File: src/rtl/ram_arbiter_if.sv
// Bus bundle between the three RAM requesters (IF, DM, HS), the arbiter and the RAM array.
// The slave modport is the arbiter's view; master is the requester/RAM side.
interface ram_arbiter_if #(
    parameter int ADDR_W = 12,
    parameter int DATA_W = 32
);
    logic              if_req;
    logic [ADDR_W-1:0] if_addr;
    logic              if_gnt;
    logic [DATA_W-1:0] if_rdata;
    logic              if_rvalid;

    logic              dm_req;
    logic              dm_we;
    logic [ADDR_W-1:0] dm_addr;
    logic [DATA_W-1:0] dm_wdata;
    logic              dm_gnt;
    logic [DATA_W-1:0] dm_rdata;
    logic              dm_rvalid;

    logic              hs_req;
    logic              hs_we;
    logic [ADDR_W-1:0] hs_addr;
    logic [DATA_W-1:0] hs_wdata;
    logic              hs_lock;
    logic              hs_gnt;
    logic [DATA_W-1:0] hs_rdata;
    logic              hs_rvalid;

    logic              mem_en;
    logic              mem_we;
    logic [ADDR_W-1:0] mem_addr;
    logic [DATA_W-1:0] mem_wdata;
    logic [DATA_W-1:0] mem_rdata;
    logic              busy;

    modport slave (
        input  if_req, if_addr,
        input  dm_req, dm_we, dm_addr, dm_wdata,
        input  hs_req, hs_we, hs_addr, hs_wdata, hs_lock,
        input  mem_rdata,
        output if_gnt, if_rdata, if_rvalid,
        output dm_gnt, dm_rdata, dm_rvalid,
        output hs_gnt, hs_rdata, hs_rvalid,
        output mem_en, mem_we, mem_addr, mem_wdata, busy
    );

    modport master (
        output if_req, if_addr,
        output dm_req, dm_we, dm_addr, dm_wdata,
        output hs_req, hs_we, hs_addr, hs_wdata, hs_lock,
        output mem_rdata,
        input  if_gnt, if_rdata, if_rvalid,
        input  dm_gnt, dm_rdata, dm_rvalid,
        input  hs_gnt, hs_rdata, hs_rvalid,
        input  mem_en, mem_we, mem_addr, mem_wdata, busy
    );
endinterface

File: src/rtl/ram_arbiter.sv
// Round-robin arbiter sharing one synchronous single-port RAM between fetch, data and host,
// with a registered command stage and tagged read-data return (accept -> rvalid in 2 edges).
//
// arbitration state | meaning
// last_gnt          | requester of the most recent accept; search starts at the next one
// lock_q            | last accept was HS with hs_lock set; HS keeps winning while lock held
module ram_arbiter #(
    parameter int ADDR_W = 12,
    parameter int DATA_W = 32
) (
    input  logic         clk,
    input  logic         rst_n,
    ram_arbiter_if.slave bus
);
    localparam logic [1:0] ID_IF = 2'd0;
    localparam logic [1:0] ID_DM = 2'd1;
    localparam logic [1:0] ID_HS = 2'd2;

    logic [1:0]        last_gnt;
    logic              lock_q;
    logic [3:0]        req4;
    logic [2:0]        gnt;
    logic [1:0]        win;
    logic [1:0]        p0, p1, p2;
    logic              any_req;
    logic              lock_win;
    logic              accept;

    logic              sel_we;
    logic [ADDR_W-1:0] sel_addr;
    logic [DATA_W-1:0] sel_wdata;

    logic              mem_en_q, mem_we_q;
    logic [ADDR_W-1:0] mem_addr_q;
    logic [DATA_W-1:0] mem_wdata_q;
    logic [1:0]        cmd_tag;
    logic              ret_pend;
    logic [1:0]        ret_tag;
    logic [2:0]        rvalid_q;
    logic [DATA_W-1:0] if_rdata_q, dm_rdata_q, hs_rdata_q;

    assign req4     = {1'b0, bus.hs_req, bus.dm_req, bus.if_req};
    assign lock_win = lock_q & bus.hs_req & bus.hs_lock;

    always_comb begin
        p0 = ID_IF;
        p1 = ID_DM;
        p2 = ID_HS;
        case (last_gnt)
            ID_IF:   begin p0 = ID_DM; p1 = ID_HS; p2 = ID_IF; end
            ID_DM:   begin p0 = ID_HS; p1 = ID_IF; p2 = ID_DM; end
            default: ;
        endcase
        win     = ID_IF;
        any_req = 1'b0;
        if (lock_win)      begin win = ID_HS; any_req = 1'b1; end
        else if (req4[p0]) begin win = p0;    any_req = 1'b1; end
        else if (req4[p1]) begin win = p1;    any_req = 1'b1; end
        else if (req4[p2]) begin win = p2;    any_req = 1'b1; end
        // grants are forced low while reset is asserted
        gnt = 3'b000;
        if (any_req && rst_n) begin
            case (win)
                ID_IF:   gnt[0] = 1'b1;
                ID_DM:   gnt[1] = 1'b1;
                default: gnt[2] = 1'b1;
            endcase
        end
    end

    assign accept = |gnt;

    always_comb begin
        sel_we    = 1'b0;
        sel_addr  = bus.if_addr;
        sel_wdata = '0;
        case (win)
            ID_DM:   begin sel_we = bus.dm_we; sel_addr = bus.dm_addr; sel_wdata = bus.dm_wdata; end
            ID_HS:   begin sel_we = bus.hs_we; sel_addr = bus.hs_addr; sel_wdata = bus.hs_wdata; end
            default: ;
        endcase
    end

    always_ff @(posedge clk or negedge rst_n) begin
        if (!rst_n) begin
            last_gnt    <= ID_HS;
            lock_q      <= 1'b0;
            mem_en_q    <= 1'b0;
            mem_we_q    <= 1'b0;
            mem_addr_q  <= '0;
            mem_wdata_q <= '0;
            cmd_tag     <= ID_IF;
            ret_pend    <= 1'b0;
            ret_tag     <= ID_IF;
            rvalid_q    <= 3'b000;
            if_rdata_q  <= '0;
            dm_rdata_q  <= '0;
            hs_rdata_q  <= '0;
        end else begin
            lock_q   <= accept && (win == ID_HS) && bus.hs_lock;
            mem_en_q <= accept;
            if (accept) begin
                last_gnt    <= win;
                mem_we_q    <= sel_we;
                mem_addr_q  <= sel_addr;
                mem_wdata_q <= sel_wdata;
                cmd_tag     <= win;
            end
            // RAM samples the command one edge later; its data is captured the edge after that
            ret_pend <= mem_en_q & ~mem_we_q;
            ret_tag  <= cmd_tag;
            rvalid_q <= 3'b000;
            if (ret_pend) begin
                case (ret_tag)
                    ID_IF:   begin rvalid_q[0] <= 1'b1; if_rdata_q <= bus.mem_rdata; end
                    ID_DM:   begin rvalid_q[1] <= 1'b1; dm_rdata_q <= bus.mem_rdata; end
                    default: begin rvalid_q[2] <= 1'b1; hs_rdata_q <= bus.mem_rdata; end
                endcase
            end
        end
    end

    assign bus.if_gnt    = gnt[0];
    assign bus.dm_gnt    = gnt[1];
    assign bus.hs_gnt    = gnt[2];
    assign bus.if_rvalid = rvalid_q[0];
    assign bus.dm_rvalid = rvalid_q[1];
    assign bus.hs_rvalid = rvalid_q[2];
    assign bus.if_rdata  = if_rdata_q;
    assign bus.dm_rdata  = dm_rdata_q;
    assign bus.hs_rdata  = hs_rdata_q;
    assign bus.mem_en    = mem_en_q;
    assign bus.mem_we    = mem_we_q;
    assign bus.mem_addr  = mem_addr_q;
    assign bus.mem_wdata = mem_wdata_q;
    assign bus.busy      = mem_en_q | ret_pend;
endmodule

File: src/flat_wrapper.sv
// flat-port wrapper written by rule: the top's interface ports become plain ports
module ram_arbiter_flat 
#(
    parameter int ADDR_W = 12,
    parameter int DATA_W = 32
)
  (clk, rst_n, bus_if_req, bus_if_addr, bus_dm_req, bus_dm_we, bus_dm_addr, bus_dm_wdata, bus_hs_req, bus_hs_we, bus_hs_addr, bus_hs_wdata, bus_hs_lock, bus_mem_rdata, bus_if_gnt, bus_if_rdata, bus_if_rvalid, bus_dm_gnt, bus_dm_rdata, bus_dm_rvalid, bus_hs_gnt, bus_hs_rdata, bus_hs_rvalid, bus_mem_en, bus_mem_we, bus_mem_addr, bus_mem_wdata, bus_busy);
  ram_arbiter_if #(.ADDR_W(ADDR_W), .DATA_W(DATA_W)) bus_i ();
  input  logic clk;
  input  logic rst_n;
  input wire logic [$bits(bus_i.if_req)-1:0] bus_if_req;
  input wire logic [$bits(bus_i.if_addr)-1:0] bus_if_addr;
  input wire logic [$bits(bus_i.dm_req)-1:0] bus_dm_req;
  input wire logic [$bits(bus_i.dm_we)-1:0] bus_dm_we;
  input wire logic [$bits(bus_i.dm_addr)-1:0] bus_dm_addr;
  input wire logic [$bits(bus_i.dm_wdata)-1:0] bus_dm_wdata;
  input wire logic [$bits(bus_i.hs_req)-1:0] bus_hs_req;
  input wire logic [$bits(bus_i.hs_we)-1:0] bus_hs_we;
  input wire logic [$bits(bus_i.hs_addr)-1:0] bus_hs_addr;
  input wire logic [$bits(bus_i.hs_wdata)-1:0] bus_hs_wdata;
  input wire logic [$bits(bus_i.hs_lock)-1:0] bus_hs_lock;
  input wire logic [$bits(bus_i.mem_rdata)-1:0] bus_mem_rdata;
  output wire logic [$bits(bus_i.if_gnt)-1:0] bus_if_gnt;
  output wire logic [$bits(bus_i.if_rdata)-1:0] bus_if_rdata;
  output wire logic [$bits(bus_i.if_rvalid)-1:0] bus_if_rvalid;
  output wire logic [$bits(bus_i.dm_gnt)-1:0] bus_dm_gnt;
  output wire logic [$bits(bus_i.dm_rdata)-1:0] bus_dm_rdata;
  output wire logic [$bits(bus_i.dm_rvalid)-1:0] bus_dm_rvalid;
  output wire logic [$bits(bus_i.hs_gnt)-1:0] bus_hs_gnt;
  output wire logic [$bits(bus_i.hs_rdata)-1:0] bus_hs_rdata;
  output wire logic [$bits(bus_i.hs_rvalid)-1:0] bus_hs_rvalid;
  output wire logic [$bits(bus_i.mem_en)-1:0] bus_mem_en;
  output wire logic [$bits(bus_i.mem_we)-1:0] bus_mem_we;
  output wire logic [$bits(bus_i.mem_addr)-1:0] bus_mem_addr;
  output wire logic [$bits(bus_i.mem_wdata)-1:0] bus_mem_wdata;
  output wire logic [$bits(bus_i.busy)-1:0] bus_busy;
  assign bus_i.if_req = bus_if_req;
  assign bus_i.if_addr = bus_if_addr;
  assign bus_i.dm_req = bus_dm_req;
  assign bus_i.dm_we = bus_dm_we;
  assign bus_i.dm_addr = bus_dm_addr;
  assign bus_i.dm_wdata = bus_dm_wdata;
  assign bus_i.hs_req = bus_hs_req;
  assign bus_i.hs_we = bus_hs_we;
  assign bus_i.hs_addr = bus_hs_addr;
  assign bus_i.hs_wdata = bus_hs_wdata;
  assign bus_i.hs_lock = bus_hs_lock;
  assign bus_i.mem_rdata = bus_mem_rdata;
  assign bus_if_gnt = bus_i.if_gnt;
  assign bus_if_rdata = bus_i.if_rdata;
  assign bus_if_rvalid = bus_i.if_rvalid;
  assign bus_dm_gnt = bus_i.dm_gnt;
  assign bus_dm_rdata = bus_i.dm_rdata;
  assign bus_dm_rvalid = bus_i.dm_rvalid;
  assign bus_hs_gnt = bus_i.hs_gnt;
  assign bus_hs_rdata = bus_i.hs_rdata;
  assign bus_hs_rvalid = bus_i.hs_rvalid;
  assign bus_mem_en = bus_i.mem_en;
  assign bus_mem_we = bus_i.mem_we;
  assign bus_mem_addr = bus_i.mem_addr;
  assign bus_mem_wdata = bus_i.mem_wdata;
  assign bus_busy = bus_i.busy;
  ram_arbiter #(.ADDR_W(ADDR_W), .DATA_W(DATA_W)) u_core (.clk(clk), .rst_n(rst_n), .bus(bus_i));
endmodule
File: config.mk
export PLATFORM = ihp-sg13g2
export DESIGN_NAME = ram_arbiter_flat
export DESIGN_NICKNAME = d
export VERILOG_FILES = /design/src/rtl/ram_arbiter_if.sv /design/src/rtl/ram_arbiter.sv /design/src/flat_wrapper.sv
export SDC_FILE = /design/constraint.sdc
export NUM_CORES = 1
export LEC_CHECK = 0
export BUFFER_PORTS_ARGS = -buffer_cell sg13g2_buf_4
export CAP_MARGIN = 20
export CELL_PAD_IN_SITES_DETAIL_PLACEMENT = 0
export CELL_PAD_IN_SITES_GLOBAL_PLACEMENT = 2
export CORE_ASPECT_RATIO = 0.8
export CORE_MARGIN = 20
export CORE_UTILIZATION = 33
export CTS_CLUSTER_DIAMETER = 60
export DETAILED_ROUTE_END_ITERATION = 16
export HOLD_SLACK_MARGIN = 0.08
export PLACE_DENSITY_LB_ADDON = 0.1
export SYNTH_ARGS = -nofsm -noshare
export SYNTH_HDL_FRONTEND = slang
export SYNTH_SLANG_ARGS = --single-unit
File: constraint.sdc
create_clock -name clk -period 1.4 [get_ports clk]
set_clock_uncertainty 0.2 [all_clocks]
set_input_delay 0.21 -clock clk [delete_from_list [all_inputs] [get_ports clk]]
set_output_delay 0.21 -clock clk [all_outputs]
set_load 0.02 [all_outputs]
==> flow_summary.yaml <==
setup_path:
  crit_path_cell_trace: "a22oi_1 > nand2b_1 > and4_2 > buf_8"
  crit_type: "reg2out"
  r2r_start: "u_core.bus.mem_en"
  crit_path_max_fanout: 5
  crit_path_end: "bus_dm_gnt"
  end_kind: "output port"
  r2r-end: "u_core.ret_pend"
  crit_cells: 4
  worstPathRequired_ps: 990
  path_delay_family: "simple AND/OR/NAND/NOR gates"
  slowest_stage: "dfrbpq_2"
  path_buf_inv: 1
  crit_arrival_ps: 1060
  critPathLaunch: "u_core.last_gnt[1]"
  critPathLaunchType: "flip-flop"
  rrSetupSlack_ps: 50
  max_stage_delay_ps: 200
  ff2ff_path_depth: 3
placement:
  place.gp.congestion: 0.609
  dpl.hpwl_um: 29000
  port_buffers: 288
sta:
  period_share: 1.05
  layout_setup_ws_ps: -65.1
  maxSlewHeadroom: 0.877
  drv_fanout: 1
  final_hold_viol_count: 0
  rsz0062_at_grt: "true"
  min_period_ps: 1470
  worstMarginPinSlew_ps: 309
  setup_viol: 3
  tns_ps: -168
  slew_violations: 0
  max_freq_mhz: 683
layout:
  areaGrowthSynthToFinish_pct: 70.1
  drive_above_1_share: 0.355
  n_antenna_cell: 0
  nets: 1268
  final_util: 0.572
synth:
  postSynthAreaPerCell_um2: 21.6
  ys_seq_elements: 152
  synth.top_cells.by_area: "dfrbpq_1 60%, mux2_1 14%, nand3_1 5.2%, a22oi_1 4.0%, a21oi_1 3.4%"
  netlist.area_leader.share: 0.604
  yosys_warnings: 1
  seq_area_frac_synth: 0.604
  synth_area_um2: 12300
  synthCells: 572
  synth_ff_type: "dfrbpq_1"
  syn_nets: 712
  ys_types: 23
  synth_largest_area_cell: "dfrbpq_1"
drt:
  drt_first_pass_iters: 4
  drc_errors: 0
  via_per_inst: 5.69
  drtIter0Drc: 242
  ant_nets: 0
  wl_per_cell_um: 33.1
  wl_um: 37600
  dr_total_vias: 6456
clock_tree:
  cts_sinks: 152
  clockRootBuffer: "buf_8"
  htreeDepth: 5
  path_clk_slew_ps: 30
  clkLatencyLatePin_ps: 370
  cts_tree: "done"
  cts.path.max_buffers: 3
  cts_buffers: 49
global_routing:
  antenna_found_initial: 0
  grt_pass1_vias: 7122
  grt_max_degree: 17
  grt_pass1_wl_um: 55600
  track_usage: 0.0901
  overflow: 0
power:
  ir_worst_vdd_mv: 27.7
  power_leakage_nw: 1220
  power_density_nw_per_um2: 856
floorplan:
  dieArea_um2: 54500
  fp.dieW_um: 256
  start_util: 0.336
  design.core.area_um2: 36700
  tapCellCount: 0
  ios: 289
  fp.dieH_um: 213
  rows: 45
hold_path:
  hold_path_class: "in2reg"
  holdPathStages: 5
run:
  drv_cap: 0
run_status:
  status: "finished with violations"
  violations: "max-fanout violations, negative setup slack"
==> worst min-delay path by stage <==
| stage | startpoint | slack [ps] | end |
|---|---|---|---|
| finish | rst_n | 100 | u_core.bus.mem_addr[0] |
| global route | rst_n | 90 | u_core.bus.hs_rdata[23] |
| CTS | rst_n | 80 | u_core.bus.hs_rdata[23] |
| detailed placement | u_core.cmd_tag[1] | 3 | u_core.ret_tag[1] |
| global placement | u_core.cmd_tag[1] | 2 | u_core.ret_tag[1] |
| floorplan | u_core.cmd_tag[1] | -7 | u_core.ret_tag[1] |
==> power breakdown <==
part | internal, W | switching (W) | total, W
combinational | 0.00260 | 0.00201 | 0.00462
clock | 0.00340 | 0.00149 | 0.00490
sequential | 0.00782 | 0.000620 | 0.00844
total | 0.0138 | 0.00413 | 0.0180
==> synth_stat cells (2+ instances only) <==
master,count
a22oi_1,46
a21o_1,2
inv_1,37
and2_1,3
a21oi_1,46
o21ai_1,35
nand2b_1,3
buf_8,10
buf_2,25
nand3_1,71
mux2_1,96
or2_1,2
nor2b_1,4
nand4_1,12
buf_1,9
buf_4,11
dfrbpq_1,152
nand2_1,3
==> worst min-delay path: cells and delay by family <==
kind	cells	cell delay, ps
simple gates	3	210
buf+inv	2	190
==> final cells by class <==
type,count,area [um2]
fill,1837,15700
timing repair buffer,561,7810
sequential,152,7450
multi-input combinational,326,3960
clock buffer,49,1500
inverter,38,212
clock inverter,8,43.5
==> metal layers <==
metal   vias up  GRT usage  wire length (um)  part of all wire
Metal1     3288          -                 -                 -
Metal4        4    0.00169               828             0.022
Metal2     3053      0.222             19600              0.52
Metal5        -          0                12           0.00032
Metal3      111      0.146             17100              0.45
==> kinds of logic after synthesis <==
logic type | count (synthesis) | synth area share
flops | 152 | 0.604
mux | 96 | 0.141
simple gates | 101 | 0.0765
buf+inv | 94 | 0.0764
compound gates | 129 | 0.102
==> placed cells by master (no fill, tap or decap), drive strengths merged, types with 2 or more instances in the layout <==
master and n:
buf 463, dfrbpq 152, dlygate4sd3 144, mux2 96
nand3 71, a22oi 46, a21oi 46, inv 46
o21ai 35, nand4 12, nor2b 4, nand2 4
and2 3, nand2b 3, dlygate4sd2 3, or2 2
a21o 2
==> through the flow <==
stage                     worst slack [ps]  cells  hold slack (ps)  power (W)  area [um2]
after floorplan                        242    572            -7.29     0.0102       12300
after CTS                            -71.1   1138             84.4     0.0181       20900
after global routing                  -124   1134             89.4     0.0186       21000
after global placement                90.0    914             2.17     0.0128       16800
final                                -65.1   1134             97.5     0.0180       21000
after detailed placement             -72.6    916             2.80     0.0128       16800
==> state kept, by name, indices dropped and copies added (netlist names), 2 cells and up <==
register and count:
u_core.bus.dm_rdata 32, u_core.bus.hs_rdata 32, u_core.bus.if_rdata 32, u_core.bus.mem_addr 12, u_core.bus.mem_wdata 32, u_core.cmd_tag 2, u_core.ret_tag 2, u_core.rvalid_q 3
==> what timing repair did <==
item	4_1_cts	5_1_grt
endpoints found under the hold margin	148	0
setup buffers	18	4
hold buffers	147	0
pin swaps	6	6
endpoints found under the setup margin	3	53
gates resized for setup	12	21
cloned	0	0
Power figures use the tool's default switching activity.
